`src/rtl/heading_tracker.sv`:
```
`default_nettype none
// ============================================================================
// Module   : heading_tracker
// Purpose  : Tracks a discrete compass heading that rotates one step at a
//            time, at a fixed number of clock cycles per step. Accepts step
//            CW / step CCW / reverse / load commands over a valid/ready
//            handshake, supports abort of an in-progress rotation, and keeps
//            a saturating count of completed steps.
// Ports    : clockc3      - clock, rising-edge active
//            reset        - asynchronous, active-high reset
//            cmd_valid    - command request
//            cmd_ready    - command can be accepted (IDLE only)
//            cmd_op       - 00 CW, 01 CCW, 10 reverse, 11 load heading
//            cmd_steps    - step count for CW/CCW
//            cmd_heading  - target heading for load
//            abort        - stop an in-progress rotation
//            heading      - current heading index (0 = North, +1 = CW)
//            heading_code - legacy 3-bit code (4 headings only, else 000)
//            busy         - rotation in progress
//            done         - one-cycle completion pulse
//            aborted      - qualifies done: command ended by abort
//            turn_count   - saturating count of completed steps
// Revision : 1.0 - initial release
// ============================================================================
module heading_tracker #(
    parameter int N_DIR       = 4,
    parameter int STEP_CYCLES = 4,
    parameter int CNT_W       = 8,
    localparam int HW         = $clog2(N_DIR)
) (
    input  logic             clockc3,
    input  logic             reset,
    input  logic             cmd_valid,
    output logic             cmd_ready,
    input  logic [1:0]       cmd_op,
    input  logic [HW-1:0]    cmd_steps,
    input  logic [HW-1:0]    cmd_heading,
    input  logic             abort,
    output logic [HW-1:0]    heading,
    output logic [2:0]       heading_code,
    output logic             busy,
    output logic             done,
    output logic             aborted,
    output logic [CNT_W-1:0] turn_count
);

    localparam logic [1:0] S_IDLE = 2'd0;
    localparam logic [1:0] S_TURN = 2'd1;
    localparam logic [1:0] S_DONE = 2'd2;

    localparam logic [1:0] OP_CW   = 2'b00;
    localparam logic [1:0] OP_CCW  = 2'b01;
    localparam logic [1:0] OP_REV  = 2'b10;

    localparam logic [7:0]       TMR_LAST  = 8'(STEP_CYCLES - 1);
    localparam logic [HW-1:0]    HALF_TURN = HW'(N_DIR / 2);
    localparam logic [HW-1:0]    STEP_ONE  = HW'(1);
    localparam logic [CNT_W-1:0] CNT_ONE   = CNT_W'(1);
    localparam logic [CNT_W-1:0] CNT_MAX   = {CNT_W{1'b1}};

    logic [1:0]       state_q,      state_d;
    logic [HW-1:0]    heading_q,    heading_d;
    logic [7:0]       timer_q,      timer_d;
    logic [HW-1:0]    remaining_q,  remaining_d;
    logic             ccw_q,        ccw_d;
    logic [CNT_W-1:0] turn_count_q, turn_count_d;
    logic             aborted_q,    aborted_d;

    always_comb begin
        state_d      = state_q;
        heading_d    = heading_q;
        timer_d      = timer_q;
        remaining_d  = remaining_q;
        ccw_d        = ccw_q;
        turn_count_d = turn_count_q;
        aborted_d    = aborted_q;

        case (state_q)
            S_IDLE: begin
                if (cmd_valid) begin
                    timer_d   = 8'd0;
                    aborted_d = 1'b0;
                    case (cmd_op)
                        OP_CW, OP_CCW: begin
                            ccw_d       = (cmd_op == OP_CCW);
                            remaining_d = cmd_steps;
                            state_d     = (cmd_steps != '0) ? S_TURN : S_DONE;
                        end
                        OP_REV: begin
                            ccw_d       = 1'b0;
                            remaining_d = HALF_TURN;
                            state_d     = S_TURN;
                        end
                        default: begin
                            heading_d = cmd_heading;
                            state_d   = S_DONE;
                        end
                    endcase
                end
            end

            S_TURN: begin
                if (timer_q == TMR_LAST) begin
                    // Heading width equals log2(N_DIR), so natural
                    // overflow/underflow gives the modular wrap.
                    timer_d     = 8'd0;
                    heading_d   = ccw_q ? (heading_q - STEP_ONE)
                                        : (heading_q + STEP_ONE);
                    remaining_d = remaining_q - STEP_ONE;
                    if (turn_count_q != CNT_MAX) begin
                        turn_count_d = turn_count_q + CNT_ONE;
                    end
                    if (remaining_q == STEP_ONE) begin
                        state_d = S_DONE;
                    end
                end else begin
                    timer_d = timer_q + 8'd1;
                end
                // Abort is evaluated after the step update so a step that
                // completes on the same edge is kept, and the partial step
                // in progress is simply dropped.
                if (abort) begin
                    state_d   = S_DONE;
                    aborted_d = 1'b1;
                    timer_d   = 8'd0;
                end
            end

            S_DONE: begin
                state_d   = S_IDLE;
                aborted_d = 1'b0;
            end

            default: begin
                state_d = S_IDLE;
            end
        endcase
    end

    always_ff @(posedge clockc3 or posedge reset) begin
        if (reset) begin
            state_q      <= S_IDLE;
            heading_q    <= '0;
            timer_q      <= 8'd0;
            remaining_q  <= '0;
            ccw_q        <= 1'b0;
            turn_count_q <= '0;
            aborted_q    <= 1'b0;
        end else begin
            state_q      <= state_d;
            heading_q    <= heading_d;
            timer_q      <= timer_d;
            remaining_q  <= remaining_d;
            ccw_q        <= ccw_d;
            turn_count_q <= turn_count_d;
            aborted_q    <= aborted_d;
        end
    end

    assign cmd_ready  = (state_q == S_IDLE);
    assign busy       = (state_q == S_TURN);
    assign done       = (state_q == S_DONE);
    assign aborted    = aborted_q;
    assign heading    = heading_q;
    assign turn_count = turn_count_q;

    generate
        if (N_DIR == 4) begin : g_code_4dir
            always_comb begin
                case (heading_q[1:0])
                    2'd0:    heading_code = 3'b001;
                    2'd1:    heading_code = 3'b011;
                    2'd2:    heading_code = 3'b100;
                    default: heading_code = 3'b010;
                endcase
            end
        end else begin : g_code_none
            assign heading_code = 3'b000;
        end
    endgenerate

endmodule
`default_nettype wire

```
`config.mk`:
```
export PLATFORM = ihp-sg13g2
export DESIGN_NAME = heading_tracker
export DESIGN_NICKNAME = d
export VERILOG_FILES = /design/src/rtl/heading_tracker.sv
export SDC_FILE = /design/constraint.sdc
export NUM_CORES = 1
export LEC_CHECK = 0
export BUFFER_PORTS_ARGS = -buffer_cell sg13g2_buf_2
export CELL_PAD_IN_SITES_DETAIL_PLACEMENT = 2
export CELL_PAD_IN_SITES_GLOBAL_PLACEMENT = 2
export CORE_MARGIN = 22
export CORE_UTILIZATION = 31
export CTS_CLUSTER_DIAMETER = 100
export DETAILED_ROUTE_END_ITERATION = 12
export PLACE_DENSITY_LB_ADDON = 0.08
export SETUP_SLACK_MARGIN = 0.02
export SLEW_MARGIN = 40
export SYNTH_ARGS = -nofsm -noshare
export SYNTH_HDL_FRONTEND = slang
export SYNTH_SLANG_ARGS = --single-unit
```
`constraint.sdc`:
```
create_clock -name clockc3 -period 3.48 [get_ports clockc3]
set_input_delay 0.348 -clock clockc3 [delete_from_list [all_inputs] [get_ports clockc3]]
set_output_delay 0.348 -clock clockc3 [all_outputs]
set_load 0.05 [all_outputs]
```
`ihp-sg13g2_excerpts/config.mk`:
```
# From ihp-sg13g2/config.mk (excerpt)
# A value set with ?= is a default, which the design's own settings replace.
export DONT_USE_CELLS += \
sg13g2_lgcp_1 \
sg13g2_sighold \
sg13g2_slgcp_1 \
sg13g2_dfrbp_2
export IO_PLACER_V ?= Metal2
export IO_PLACER_H ?= Metal3
export MIN_ROUTING_LAYER    ?= Metal2
export MAX_ROUTING_LAYER    ?= Metal5
```
`ihp-sg13g2_excerpts/tech.lef`:
```
# From ihp-sg13g2/lef/sg13g2_tech.lef (excerpt)
LAYER Metal2
  TYPE ROUTING ;
  DIRECTION VERTICAL ;
  PITCH 0.48 ;
  WIDTH 0.20 ;
END Metal2
LAYER Metal3
  TYPE ROUTING ;
  DIRECTION HORIZONTAL ;
  PITCH 0.42 ;
  WIDTH 0.20 ;
END Metal3
LAYER Metal4
  TYPE ROUTING ;
  DIRECTION VERTICAL ;
  PITCH 0.48 ;
  WIDTH 0.20 ;
END Metal4
LAYER Metal5
  TYPE ROUTING ;
  DIRECTION HORIZONTAL ;
  PITCH 0.42 ;
  WIDTH 0.20 ;
END Metal5
# From ihp-sg13g2/lef/sg13g2_stdcell.lef (excerpt)
SITE CoreSite
  CLASS CORE ;
  SIZE 0.48 BY 3.78 ;
END CoreSite
```
`ihp-sg13g2_excerpts/setRC.tcl`:
```
# From ihp-sg13g2/setRC.tcl (excerpt)
# kohm/um and pF/um, for estimates until the routed wires are extracted.
set_layer_rc -layer Metal2 -resistance 2.53519E-03 -capacitance 1.69121E-04
set_layer_rc -layer Metal3 -resistance 1.54329E-03 -capacitance 1.82832E-04
set_layer_rc -layer Metal4 -resistance 6.31424E-04 -capacitance 1.66454E-04
set_layer_rc -layer Metal5 -resistance 6.84051E-04 -capacitance 8.57431E-05
set_wire_rc -signal -resistance 2.07259E-03 -capacitance 1.73072E-04
set_wire_rc -clock -resistance 2.48603E-03 -capacitance 1.44812E-04
```
`ihp-sg13g2_excerpts/cells.lib`:
```
/* Parts of the Liberty data used for synthesis and timing (excerpt, values as in the source). It
   holds, for a selection of cell families, the type with the most total area after synthesis of run
   1. Some cells of the worst setup path after layout of run 1 are included. Some of that path's
   arcs have their delay table, in full. Where several tables fit an arc's edges, the slowest sets
   its delay; tables that set no delay on this path are left out. The other tables are samples, cut
   to their first index points. Other cells, attributes and tables are omitted. */
/* ihp-sg13g2/lib/sg13g2_stdcell_typ_1p20V_25C.lib */
library (sg13g2_stdcell_typ_1p20V_25C) {
  delay_model : table_lookup;
  capacitive_load_unit (1,pf);
  leakage_power_unit : "1pW";
  time_unit : "1ns";
  voltage_unit : "1V";
  input_threshold_pct_fall : 50;
  input_threshold_pct_rise : 50;
  nom_temperature : 25;
  nom_voltage : 1.2;
  output_threshold_pct_fall : 50;
  output_threshold_pct_rise : 50;
  slew_lower_threshold_pct_fall : 20;
  slew_lower_threshold_pct_rise : 20;
  slew_upper_threshold_pct_fall : 80;
  slew_upper_threshold_pct_rise : 80;
  operating_conditions (sg13g2_stdcell_typ_1p20V_25C) {
    process : 1;
    temperature : 25;
    voltage : 1.2;
  }
  lu_table_template (TIMING_DELAY_7x7ds1) {
    variable_1 : input_net_transition;
    variable_2 : total_output_net_capacitance;
  }
  power_lut_template (passive_POWER_7x1ds1) {
    variable_1 : input_transition_time;
  }
  cell (sg13g2_dfrbpq_1) {
    area : 48.9888;
    cell_leakage_power : 510.516;
    pin (Q) {
      direction : "output";
      function : "IQ";
      timing () {
        related_pin : "CLK";
        timing_sense : non_unate;
        timing_type : rising_edge;
        cell_rise (TIMING_DELAY_7x7ds1) {
          index_1 ("0.0186, 0.0966, 0.174, 0.3294, 0.6408, 1.263, 2.5074");
          index_2 ("0.001, 0.0234, 0.039, 0.0648, 0.108, 0.18, 0.3");
          values ( \
            "0.156312, 0.221556, 0.264872, 0.336742, 0.456284, 0.655461, 0.98727", \
            "0.193883, 0.259702, 0.303134, 0.374646, 0.494267, 0.693571, 1.02603", \
            "0.219552, 0.28525, 0.328671, 0.400172, 0.519756, 0.718981, 1.05283", \
            "0.258003, 0.323679, 0.367198, 0.438686, 0.558207, 0.75734, 1.0894", \
            "0.313349, 0.378983, 0.422406, 0.494019, 0.613563, 0.812697, 1.14462", \
            "0.389671, 0.455303, 0.498808, 0.570266, 0.689911, 0.889149, 1.22102", \
            "0.492522, 0.55849, 0.601935, 0.673454, 0.793027, 0.992345, 1.32417" \
          );
        }
      }
    }
    pin (CLK) {
      direction : "input";
      capacitance : 0.00276968;
      internal_power () {
        rise_power (passive_POWER_7x1ds1) {
          index_1 ("0.0186, 0.0966, 0.174");
          values ( \
            "0.0110468, 0.0106605, 0.0106869" \
          );
        }
      }
    }
    pin (D) {
      direction : "input";
      capacitance : 0.00141962;
    }
    pin (RESET_B) {
      direction : "input";
      capacitance : 0.00508666;
    }
    ff (IQ,IQN) {
      clear : "RESET_B'";
      clocked_on : "CLK";
      next_state : "D";
    }
  }
  cell (sg13g2_mux2_1) {
    area : 18.144;
    cell_leakage_power : 246.339;
    pin (X) {
      direction : "output";
      function : "(!S*A0)+(S*A1)";
      timing () {
        related_pin : "S";
        timing_sense : negative_unate;
        timing_type : combinational;
        when : "(A0 * !A1)";
        cell_rise (TIMING_DELAY_7x7ds1) {
          index_1 ("0.0186, 0.0966, 0.174, 0.3294, 0.6408, 1.263, 2.5074");
          index_2 ("0.001, 0.0234, 0.039, 0.0648, 0.108, 0.18, 0.3");
          values ( \
            "0.115562, 0.184804, 0.228487, 0.300162, 0.420002, 0.619189, 0.950864", \
            "0.148863, 0.218209, 0.261906, 0.333675, 0.453421, 0.652689, 0.984593", \
            "0.169573, 0.238893, 0.282511, 0.354227, 0.473924, 0.673092, 1.00505", \
            "0.198968, 0.268352, 0.312032, 0.383808, 0.503451, 0.702602, 1.03451", \
            "0.239616, 0.309238, 0.352924, 0.424786, 0.544443, 0.743686, 1.07545", \
            "0.291374, 0.361519, 0.405289, 0.477068, 0.596893, 0.796155, 1.12786", \
            "0.354329, 0.426147, 0.46997, 0.541779, 0.661602, 0.861093, 1.19323" \
          );
        }
      }
    }
    pin (A0) {
      direction : "input";
      capacitance : 0.00278055;
    }
    pin (A1) {
      direction : "input";
      capacitance : 0.00288461;
    }
    pin (S) {
      direction : "input";
      capacitance : 0.00505031;
    }
  }
  cell (sg13g2_nand2_1) {
    area : 7.2576;
    cell_leakage_power : 81.2456;
    pin (Y) {
      direction : "output";
      function : "!(A*B)";
    }
    pin (A) {
      direction : "input";
      capacitance : 0.00288593;
    }
    pin (B) {
      direction : "input";
      capacitance : 0.00297812;
    }
  }
  cell (sg13g2_nand3b_1) {
    area : 12.7008;
    pin (Y) {
      direction : "output";
      function : "!(!A_N*B*C)";
      timing () {
        related_pin : "C";
        timing_sense : negative_unate;
        timing_type : combinational;
        cell_fall (TIMING_DELAY_7x7ds1) {
          index_1 ("0.0186, 0.0966, 0.174, 0.3294, 0.6408, 1.263, 2.5074");
          index_2 ("0.001, 0.0234, 0.039, 0.0648, 0.108, 0.18, 0.3");
          values ( \
            "0.0602347, 0.196311, 0.289526, 0.443685, 0.701302, 1.13078, 1.84671", \
            "0.0852217, 0.226951, 0.320666, 0.475036, 0.733121, 1.16292, 1.87931", \
            "0.10193, 0.253028, 0.347963, 0.502714, 0.761096, 1.19073, 1.90678", \
            "0.125252, 0.297875, 0.3982, 0.556315, 0.81563, 1.24579, 1.96327", \
            "0.156048, 0.372453, 0.48493, 0.655241, 0.923731, 1.35708, 2.07363", \
            "0.194118, 0.488339, 0.623842, 0.820704, 1.115, 1.57035, 2.29791", \
            "0.252543, 0.653643, 0.835225, 1.07949, 1.42691, 1.93549, 2.71271" \
          );
        }
      }
    }
    pin (A_N) {
      direction : "input";
      capacitance : 0.00222256;
    }
    pin (B) {
      direction : "input";
      capacitance : 0.00297309;
    }
    pin (C) {
      direction : "input";
      capacitance : 0.00298984;
    }
  }
  cell (sg13g2_nor2_1) {
    area : 7.2576;
    cell_leakage_power : 82.9235;
    pin (Y) {
      direction : "output";
      function : "!(A+B)";
    }
    pin (A) {
      direction : "input";
      capacitance : 0.00304068;
    }
    pin (B) {
      direction : "input";
      capacitance : 0.00291906;
    }
  }
  cell (sg13g2_o21ai_1) {
    area : 9.072;
    cell_leakage_power : 126.64;
    pin (Y) {
      direction : "output";
      function : "!((A1+A2)*B1)";
    }
    pin (A1) {
      direction : "input";
      capacitance : 0.00337155;
    }
    pin (A2) {
      direction : "input";
      capacitance : 0.0033406;
    }
    pin (B1) {
      direction : "input";
      capacitance : 0.00320963;
    }
  }
}
```
## Yosys cells after proc, flatten, opt, wreduce, memory -nomap -nowiden

Cells that the tools add are included.

- Register bits after elaboration: 24
- Word-level logic and storage cells: 69
- Latch bits: 0
- RAM bits: 0
- Input bits: 10
- Output and inout bits: 17
- Memories kept: 0
- ROM bits: 0

- Shift-type cells: 0
- Reductions and logical operators: 16
- Add/sub/neg operators: 5
- Div/mod/pow operators: 0
- Muxes and demuxes: 25
- Magnitude comparators: 0
- Multiply operators: 0
- Equality and inequality tests: 16
- Bitwise logic cells: 0

Operators with widths:

| kind | count |
|---|---|
| 2-to-1 mux 8 bit | 3 |
| 2-to-1 mux 2 bit | 11 |
| case mux 2 bit (2 select lines) | 5 |
| adder 8 x 1 -> 8 bit (second input constant) | 2 |
| case mux 8 bit (2 select lines) | 1 |
| AND reduction 3 bit | 4 |
| case mux 3 bit (3 select lines) | 1 |
| equality test 2 x 1 -> 1 bit (second input constant) | 4 |
| equality test 8 x 2 -> 1 bit (second input constant) | 1 |
| inequality test 8 bit (second input constant) | 1 |
| AND reduction 4 bit | 2 |
| equality test 2 bit (second input constant) | 3 |
| logical NOT 2 bit | 3 |
| inequality test 2 bit (second input constant) | 3 |
| inequality test 3 x 2 -> 1 bit (second input constant) | 2 |
| nonzero test 2 bit | 3 |
| subtractor 2 x 1 -> 2 bit (second input constant) | 2 |
| inequality test 3 x 1 -> 1 bit (second input constant) | 1 |
| case mux 1 bit (3 select lines) | 1 |
| nonzero test 3 bit | 1 |
| OR reduction 3 bit | 1 |
| adder 2 x 1 -> 2 bit (second input constant) | 1 |
| 2-to-1 mux 1 bit | 2 |
| inequality test 2 x 1 -> 1 bit (second input constant) | 1 |
| other kinds (3) | 3 |

## Depth between registers and ports, before layout

Gate-level depths: netlist of run 1.

- Depth after elaboration: 5
- Depth in mapped cells: 5
- Gate-level depth less buffers: 4

## Least setup slack after synthesis of run 1

No wires, ideal clock.

- Path kind: register to output
- From: register heading_q[1] (netlist: heading[1])
- To: output heading_code[2]
- Data arrival time: 978 ps
- Data required time: 3132 ps
- Stages on the path, launching flop included: 3
- Slack: 2154 ps
- Cells stage by stage: dfrbpq_1 > inv_1 > nor2_1

- Longest elaborated chain between the ends: 2
- Elaborated cells between the ends (all ways): 4
- Classes of those cells: 2 x eq/ne; 1 x mux; 1 x reduce/logical

Ends and longest elaborated chain:

| item | RTL line | RTL |
|---|---|---|
| start, declared | 62 | `logic [HW-1:0] heading_q, heading_d;` |
| start signal, assigned | 151 | `heading_q <= heading_d;` |
| equality test 2 bit (tied with other cells) | 170 | `case (heading_q[1:0])` |
| case mux 3 bit (3 select lines) * | 170 |  |
| end, declared | 40 | `output logic [2:0] heading_code,` |

Every way passes the cells marked *; elsewhere a longest branch is shown, timed or not.

## Final worst setup path of run 1

- From: register timer_q[0]
- To: register turn_count_q[4] (netlist: turn_count[4])

- Longest elaborated chain between the ends: 2

Ends and longest elaborated chain:

| item | RTL line | RTL |
|---|---|---|
| start, declared | 63 | `logic [7:0] timer_q, timer_d;` |
| start signal, assigned | 152 | `timer_q <= timer_d;` |
| equality test 8 x 2 -> 1 bit | 103 | `if (timer_q == TMR_LAST) begin` |
| AND reduction 3 bit (no line) | - |  |
| end signal, assigned | 155 | `turn_count_q <= turn_count_d;` |
| end, declared | 66 | `logic [CNT_W-1:0] turn_count_q, turn_count_d;` |

No other way between the ends.
A chain may end at the register's enable or synchronous reset.

## Cells and area after synthesis of run 1, for the excerpt's cell types

Instances and area:

| cell | count | total area (um^2) |
|---|---|---|
| dfrbpq_1 | 24 | 1175.7 |
| o21ai_1 | 19 | 172.4 |
| mux2_1 | 7 | 127.0 |
| nand2_1 | 16 | 116.1 |
| nor2_1 | 13 | 94.3 |
| nand3b_1 | 1 | 12.7 |
| other types (24) | 89 | 881.7 |
| all cells | 169 | 2580.0 |

## Cell delays on the worst setup path of the routed design of run 1

Extracted parasitics: loads include the wires, and delays are computed at the effective capacitance, not at the whole load.

- Path kind: register to register
- Clock arrival at the launching flip-flop: 0.1986 ns

Arc by arc:

| cell | timing arc | edge in and out | wire delay to the input (ns) | slew at the input (ns) | output load (pF) | arc delay (ns) |
|---|---|---|---|---|---|---|
| dfrbpq_1 | CLK -> Q | rise -> rise | 0.0000 | 0.0482 | 0.0284 | 0.2498 |
| nand3b_1 | C -> Y | rise -> fall | 0.0000 | 0.1209 | 0.0319 | 0.2861 |
| nor4_2 | C -> Y | fall -> rise | 0.0009 | 0.2815 | 0.0199 | 0.2722 |
| buf_1 | A -> X | rise -> rise | 0.0002 | 0.2389 | 0.0344 | 0.2146 |
| nand4_1 | C -> Y | rise -> fall | 0.0004 | 0.1465 | 0.0077 | 0.1722 |
| mux2_1 | S -> X | fall -> rise | 0.0001 | 0.1295 | 0.0032 | 0.1645 |

- Data arrival time: 1.5597 ns
- Data required time: 3.5613 ns
- Slack: 2.0016 ns

==> results of run 1 <==
synth_stat cells:
master    instances
mux2_1            7
o21ai_1          19
or4_2             1
inv_1            16
a21o_1            5
or4_1             3
nor3_1            6
a21oi_1          10
xnor2_1           1
or2_2             1
or3_2             1
nand4_1           6
buf_8             1
nor2_1           13
nor4_1            2
or2_1             2
nor4_2            1
nand3_1           9
buf_1             3
nand3b_1          1
a22oi_1           2
nand2b_1          5
dfrbpq_1         24
nor2b_1           1
and2_1            5
nand2_1          16
a221oi_1          3
and4_1            2
buf_2             1
xor2_1            2
layer usage:
metal	share of wire	GRT usage
Metal2	0.59	0.128
Metal3	0.41	0.0703
Metal4	0.0048	0
Metal5	0	0
kinds of logic (layout without fill, tap and decap cells):
| group | count (synthesis) | after routing | synth area share |
|---|---|---|---|
| compound gates | 39 | 39 | 0.152 |
| xor+xnor | 3 | 3 | 0.0169 |
| buf+inv | 21 | 56 | 0.0549 |
| flops | 24 | 24 | 0.456 |
| mux | 7 | 7 | 0.0492 |
| simple gates | 75 | 75 | 0.271 |
path summary, 6_finish.rpt:
kind                       depth (start not counted)       endpoint  slack (ps)
hold reg to reg                                    2     timer_q[3]         300
max in group asynchronous                          4        aborted        2540
min in group asynchronous                          2  turn_count[6]         480
hold / removal                                     2     timer_q[3]         300
setup / recovery                                   5  turn_count[4]        2000
setup reg to reg                                   5  turn_count[4]        2000
power groups by stage:
stage | logic, mW | clock network [mW] | registers (mW)
4_1_cts | 0.283 | 0.121 | 0.485
3_5_place_dp | 0.282 | 0 | 0.491
3_3_place_gp | 0.277 | 0 | 0.486
5_1_grt | 0.309 | 0.129 | 0.490
2_1_floorplan | 0.172 | 0 | 0.508
6_report | 0.279 | 0.117 | 0.485
tightest hold or removal path: cells and delay by family (launching register included):
| family | cells | cell delay (ps) |
|---|---|---|
| AND/OR/NAND/NOR | 1 | 40 |
| AO/OA/AOI/OAI | 1 | 40 |
| flip-flops | 1 | 190 |
through the flow:
stage          utilization  setup WS (ps)  power [mW]  cell area (sq um)  std cells
2_1_floorplan            -           2150       0.679               2580        169
3_3_place_gp         0.358           2130       0.763               2830        199
3_5_place_dp         0.358           2020       0.773               2830        199
4_1_cts              0.368           1990       0.890               2900        204
5_1_grt              0.368           1880       0.928               2900        204
6_report             0.368           2000       0.882               2900        204
cell type report:
type / instances / area, sq um
clock buffers: 5 / 72.6
fillers: 564 / 4990
inverters: 16 / 87.1
multi-input cells: 124 / 1260
flip-flops and latches: 24 / 1180
repair buffers: 35 / 301
flip-flops by register name, summed over array words and instances (netlist names):
signal,count
heading,2
ccw_q,1
timer_q,8
turn_count,8
aborted,1
state_q,2
remaining_q,2
cells in the final DEF, fill, tap and decap left out, types with 2 or more instances in the layout:
cell type / count
nand2_1: 16
buf_2: 26
o21ai_1: 19
buf_1: 9
a21o_1: 5
a22oi_1: 2
nor4_1: 2
and2_1: 5
inv_1: 16
nor3_1: 6
dfrbpq_1: 24
a221oi_1: 3
buf_4: 5
or4_1: 3
or2_1: 2
nand4_1: 6
and4_1: 2
mux2_1: 7
xor2_1: 2
a21oi_1: 10
nand3_1: 9
nand2b_1: 5
nor2_1: 13
==> results.json, run 1 <==
{
  "portBuffers": 26,
  "r2r-start": "timer_q[0]",
  "crit_chain": "nand3b_1 > nor4_2 > buf_1 > nand4_1 > mux2_1",
  "antenna_found_initial": 0,
  "switching_power_uw": 292,
  "wl_um": 6000,
  "synth_cells": 169,
  "place.gp.congestion": 0.493,
  "drv_fanout": 0,
  "grt_overflow_total": 0,
  "finClkSkew_ps": 3.49,
  "cap_violations": 0,
  "period_needed_ps": 1480,
  "synth.cell_area_sq_um": 2580,
  "wl_metal3_um": 2440,
  "critical_path.top_delay_family": "simple AND/OR/NAND/NOR gates",
  "cts_buffers": 5,
  "cts_sinks": 24,
  "hold_slack_ps": 305,
  "io_pins": 27,
  "crit_required_ps": 3560,
  "clkPwrFrac": 0.132,
  "synth_top_area_cell": "dfrbpq_1",
  "ys_types": 30,
  "core_sq_um": 7890,
  "metal4WireLength_um": 29,
  "hold_viol_final": 0,
  "route.detailed.drc": 0,
  "num_rows": 23,
  "dpl.hpwl_um": 4840,
  "ctsHoldBuffers": 0,
  "fin_crit_sh": 0.425,
  "syn_to_final_growth_pct": 12.4,
  "leakage_nw": 314,
  "switching_share": 0.331,
  "drtIter0Drc": 83,
  "internal_power_uw": 590,
  "tightest_slew_ps": 281,
  "clk_latency_ps": 200,
  "min_from": "timer_q[3]",
  "die_w_um": 135,
  "peakVddDrop_uv": 1330,
  "hold_path_class": "flip-flop to flip-flop",
  "drive_gt1_frac": 0.172,
  "htree_levels": 2,
  "diodes": 0,
  "dieArea_sq_um": 18300,
  "clockBufferDepth": 2,
  "wire_per_inst_um": 29.4,
  "synth_warnings": 1,
  "status": "completed",
  "synth_top_cell_area_share": 0.456,
  "setup-violations-final": 0,
  "synth.yosys.seq_area_share": 0.456,
  "startpoint_type": "flip-flop",
  "ys_seq_elements": 24,
  "tritoncts": "done",
  "cp_max_fo": 8,
  "path_class": "flip-flop to flip-flop",
  "vias": 1318,
  "slew_headroom": 0.888,
  "crit_buf_inv": 1,
  "max_freq_mhz": 676,
  "grt_pass1_vias": 1457,
  "via_per_inst": 6.46,
  "die_y_um": 135,
  "sequentialPowerShare": 0.551,
  "synth.area.top_cells": "dfrbpq_1 (46%), o21ai_1 (6.7%), mux2_1 (4.9%)",
  "cts-root-buf": "buf_4",
  "worstPathArrival_ps": 1560,
  "power_density_nw_per_um2": 304,
  "grt_usage": 0.0477,
  "crit_path_end_kind": "flip-flop",
  "slew_viol_final": 0,
  "ant_nets": 0,
  "clk_pin_slew_worst_paths_ps": 50,
  "syn_nets": 179,
  "nets": 216,
  "well_tap_count": 0,
  "crit_path_top_delay_cell": "nand3b_1",
  "avgSynthCellArea_sq_um": 15.3,
  "dr.pass1.iters": 4,
  "grt_max_degree": 9,
  "cts_resized": 0,
  "metal2Wirelength_um": 3530,
  "slowest_delay_ps": 290,
  "grt_pass1_wl_um": 9480,
  "rsz0062_at_grt": "no",
  "cts_setup_buffers": 0,
  "crit_start": "timer_q[0]",
  "fin_tns_setup_ps": 0,
  "combPwrFrac": 0.317,
  "initial_core_util": 0.327
}
(Power assumes the default switching activity.)
==> run 2: changes to the inputs <==
Clock period 3.48 ns to 1.3 ns, I/O delays scaled along.
==> run 2 against run 1 <==
Effect of this change:
- combinational power grew to 2.7 times the previous value
- first-iteration DRC count is 41% lower
- sequential cell count stayed put
- via count is 2.4% higher
- clock skew hardly changed
- non-clock buffer count is 6 higher
- cell area is 1.8% higher
- worst setup slack worse by 1900 ps
- die area stayed put
- clock power grew to 2.6 times the previous value
- cell count is 2.9% higher
- count of clock-buffer cells in the layout stayed put
==> results.json, run 2 (synthesized netlist as in run 1, its figures left out) <==
{
  "initial_core_util": 0.327,
  "ctsHoldBuffers": 0,
  "peakVddDrop_uv": 4640,
  "seqCellArea_sq_um": 1180,
  "vias": 1349,
  "place.gp.congestion": 0.492,
  "clk_pin_slew_worst_paths_ps": 50,
  "num_rows": 23,
  "fin_cells": 210,
  "nets": 222,
  "holdPathStages": 3,
  "hold_path_class": "primary input to flip-flop",
  "dp_cells": 203,
  "place_ws_ps": 80.6,
  "slowest_delay_ps": 280,
  "die_w_um": 135,
  "startpoint_type": "flip-flop",
  "ant_nets": 0,
  "drv_fanout": 0,
  "period_needed_ps": 1200,
  "cp_max_fo": 7,
  "portBuffers": 26,
  "fin_crit_sh": 0.921,
  "grt_pass1_vias": 1447,
  "drive_gt1_frac": 0.171,
  "diodes": 0,
  "syn_to_final_growth_pct": 14.3,
  "cts_sinks": 24,
  "dieArea_sq_um": 18300,
  "final_common_cell": "buf_2",
  "finalPower_mw": 2.36,
  "grt_usage": 0.0475,
  "wire_per_inst_um": 29.0,
  "grt_pass1_wl_um": 9500,
  "dr.pass1.iters": 4,
  "cts_buffers": 5,
  "io_pins": 27,
  "grt_overflow_total": 0,
  "finClkSkew_ps": 3.74,
  "max_freq_mhz": 835,
  "n_fill_cell": 561,
  "htree_levels": 2,
  "dpl.hpwl_um": 4850,
  "core_sq_um": 7890,
  "slew_headroom": 0.910,
  "tightest_slew_ps": 225,
  "path_class": "flip-flop to flip-flop",
  "fin_ws_ps": 103,
  "crit_buf_inv": 1,
  "drtIter0Drc": 49,
  "rsz0062_at_grt": "no",
  "crit_required_ps": 1380,
  "route.detailed.drc": 0,
  "wl_um": 6100,
  "status": "completed",
  "cap_violations": 0,
  "power_density_nw_per_um2": 801,
  "via_per_inst": 6.42,
  "multiInputGateArea_sq_um": 1260,
  "critical_path.top_delay_family": "simple AND/OR/NAND/NOR gates",
  "antenna_found_initial": 0,
  "grt_max_degree": 9,
  "crit_path_end_kind": "flip-flop",
  "fin_tns_setup_ps": 0,
  "tritoncts": "done",
  "setup-violations-final": 0,
  "die_y_um": 135,
  "leakage_nw": 311,
  "cts-root-buf": "buf_4",
  "crit_chain": "or4_2 > nor4_2 > buf_4 > nand4_1 > mux2_1",
  "hold_viol_final": 0,
  "fin_util": 0.374,
  "crit_path_top_delay_cell": "or4_2",
  "cp_num_cells": 5,
  "slew_viol_final": 0,
  "clockBufferDepth": 2,
  "layout_common_cells": "buf_2 (26), dfrbpq_1 (24), o21ai_1 (19), nand2_1 (16), inv_1 (16)",
  "clk_latency_ps": 190,
  "worstPathArrival_ps": 1270,
  "well_tap_count": 0,
  "ff2ff_path_depth": 5
}
run 2: changes by cell type in the layout (fill, tap and decap cells not counted):
cell	previous run	this run
buf_1	9	14
buf_4	5	6
run 2: worst paths after layout:
| check | start | end | slack [ps] |
|---|---|---|---|
| min | cmd_op[0] | ccw_q | 120 |
| max reg2reg | timer_q[5] | turn_count[4] | 100 |
| max in group asynchronous | reset | turn_count[4] | 740 |
| max | timer_q[5] | turn_count[4] | 100 |
| min reg2reg | aborted | aborted | 320 |
| min in group asynchronous | reset | timer_q[3] | 270 |
run 2: through the flow:
| stage | hold WS, ps | area (sq um) |
|---|---|---|
| 2_1_floorplan | 230 | 2580 |
| 3_3_place_gp | 295 | 2860 |
| 3_5_place_dp | 309 | 2860 |
| 4_1_cts | 114 | 2930 |
| 5_1_grt | 131 | 2950 |
| 6_report | 121 | 2950 |
run 2: tightest hold or removal path, delay by kind of cell:
kind / cells / cell delay, ps
buffers and inverters: 2 / 100
AOI/OAI and AO/OA: 1 / 50
run 2: power by group:
group / switching, mW / internal, mW / total, mW
Combinational: 0.499 / 0.243 / 0.742
Sequential: 0.115 / 1.20 / 1.31
Clock: 0.163 / 0.142 / 0.306
run 2: repair_timing:
item / 4_1_cts / 5_1_grt
hold endpoints to repair: 0 / 0
gates resized for setup: 0 / 2
setup endpoints to repair: 0 / 6
setup buffers: 0 / 2
run 2: final cells by class:
| class | instances | area share |
|---|---|---|
| multi-input combinational | 124 | 0.428 |
| sequential | 24 | 0.399 |
| timing repair buffer | 41 | 0.119 |
| inverter | 16 | 0.0295 |
| clock buffer | 5 | 0.0246 |
run 2: routing by layer:
layer,part of all wire,up-vias,track usage,wire (um)
Metal1,-,702,-,-
Metal5,0,-,0,0
Metal3,0.41,9,0.0707,2520
Metal4,0.0025,0,0,15
Metal2,0.58,638,0.126,3570
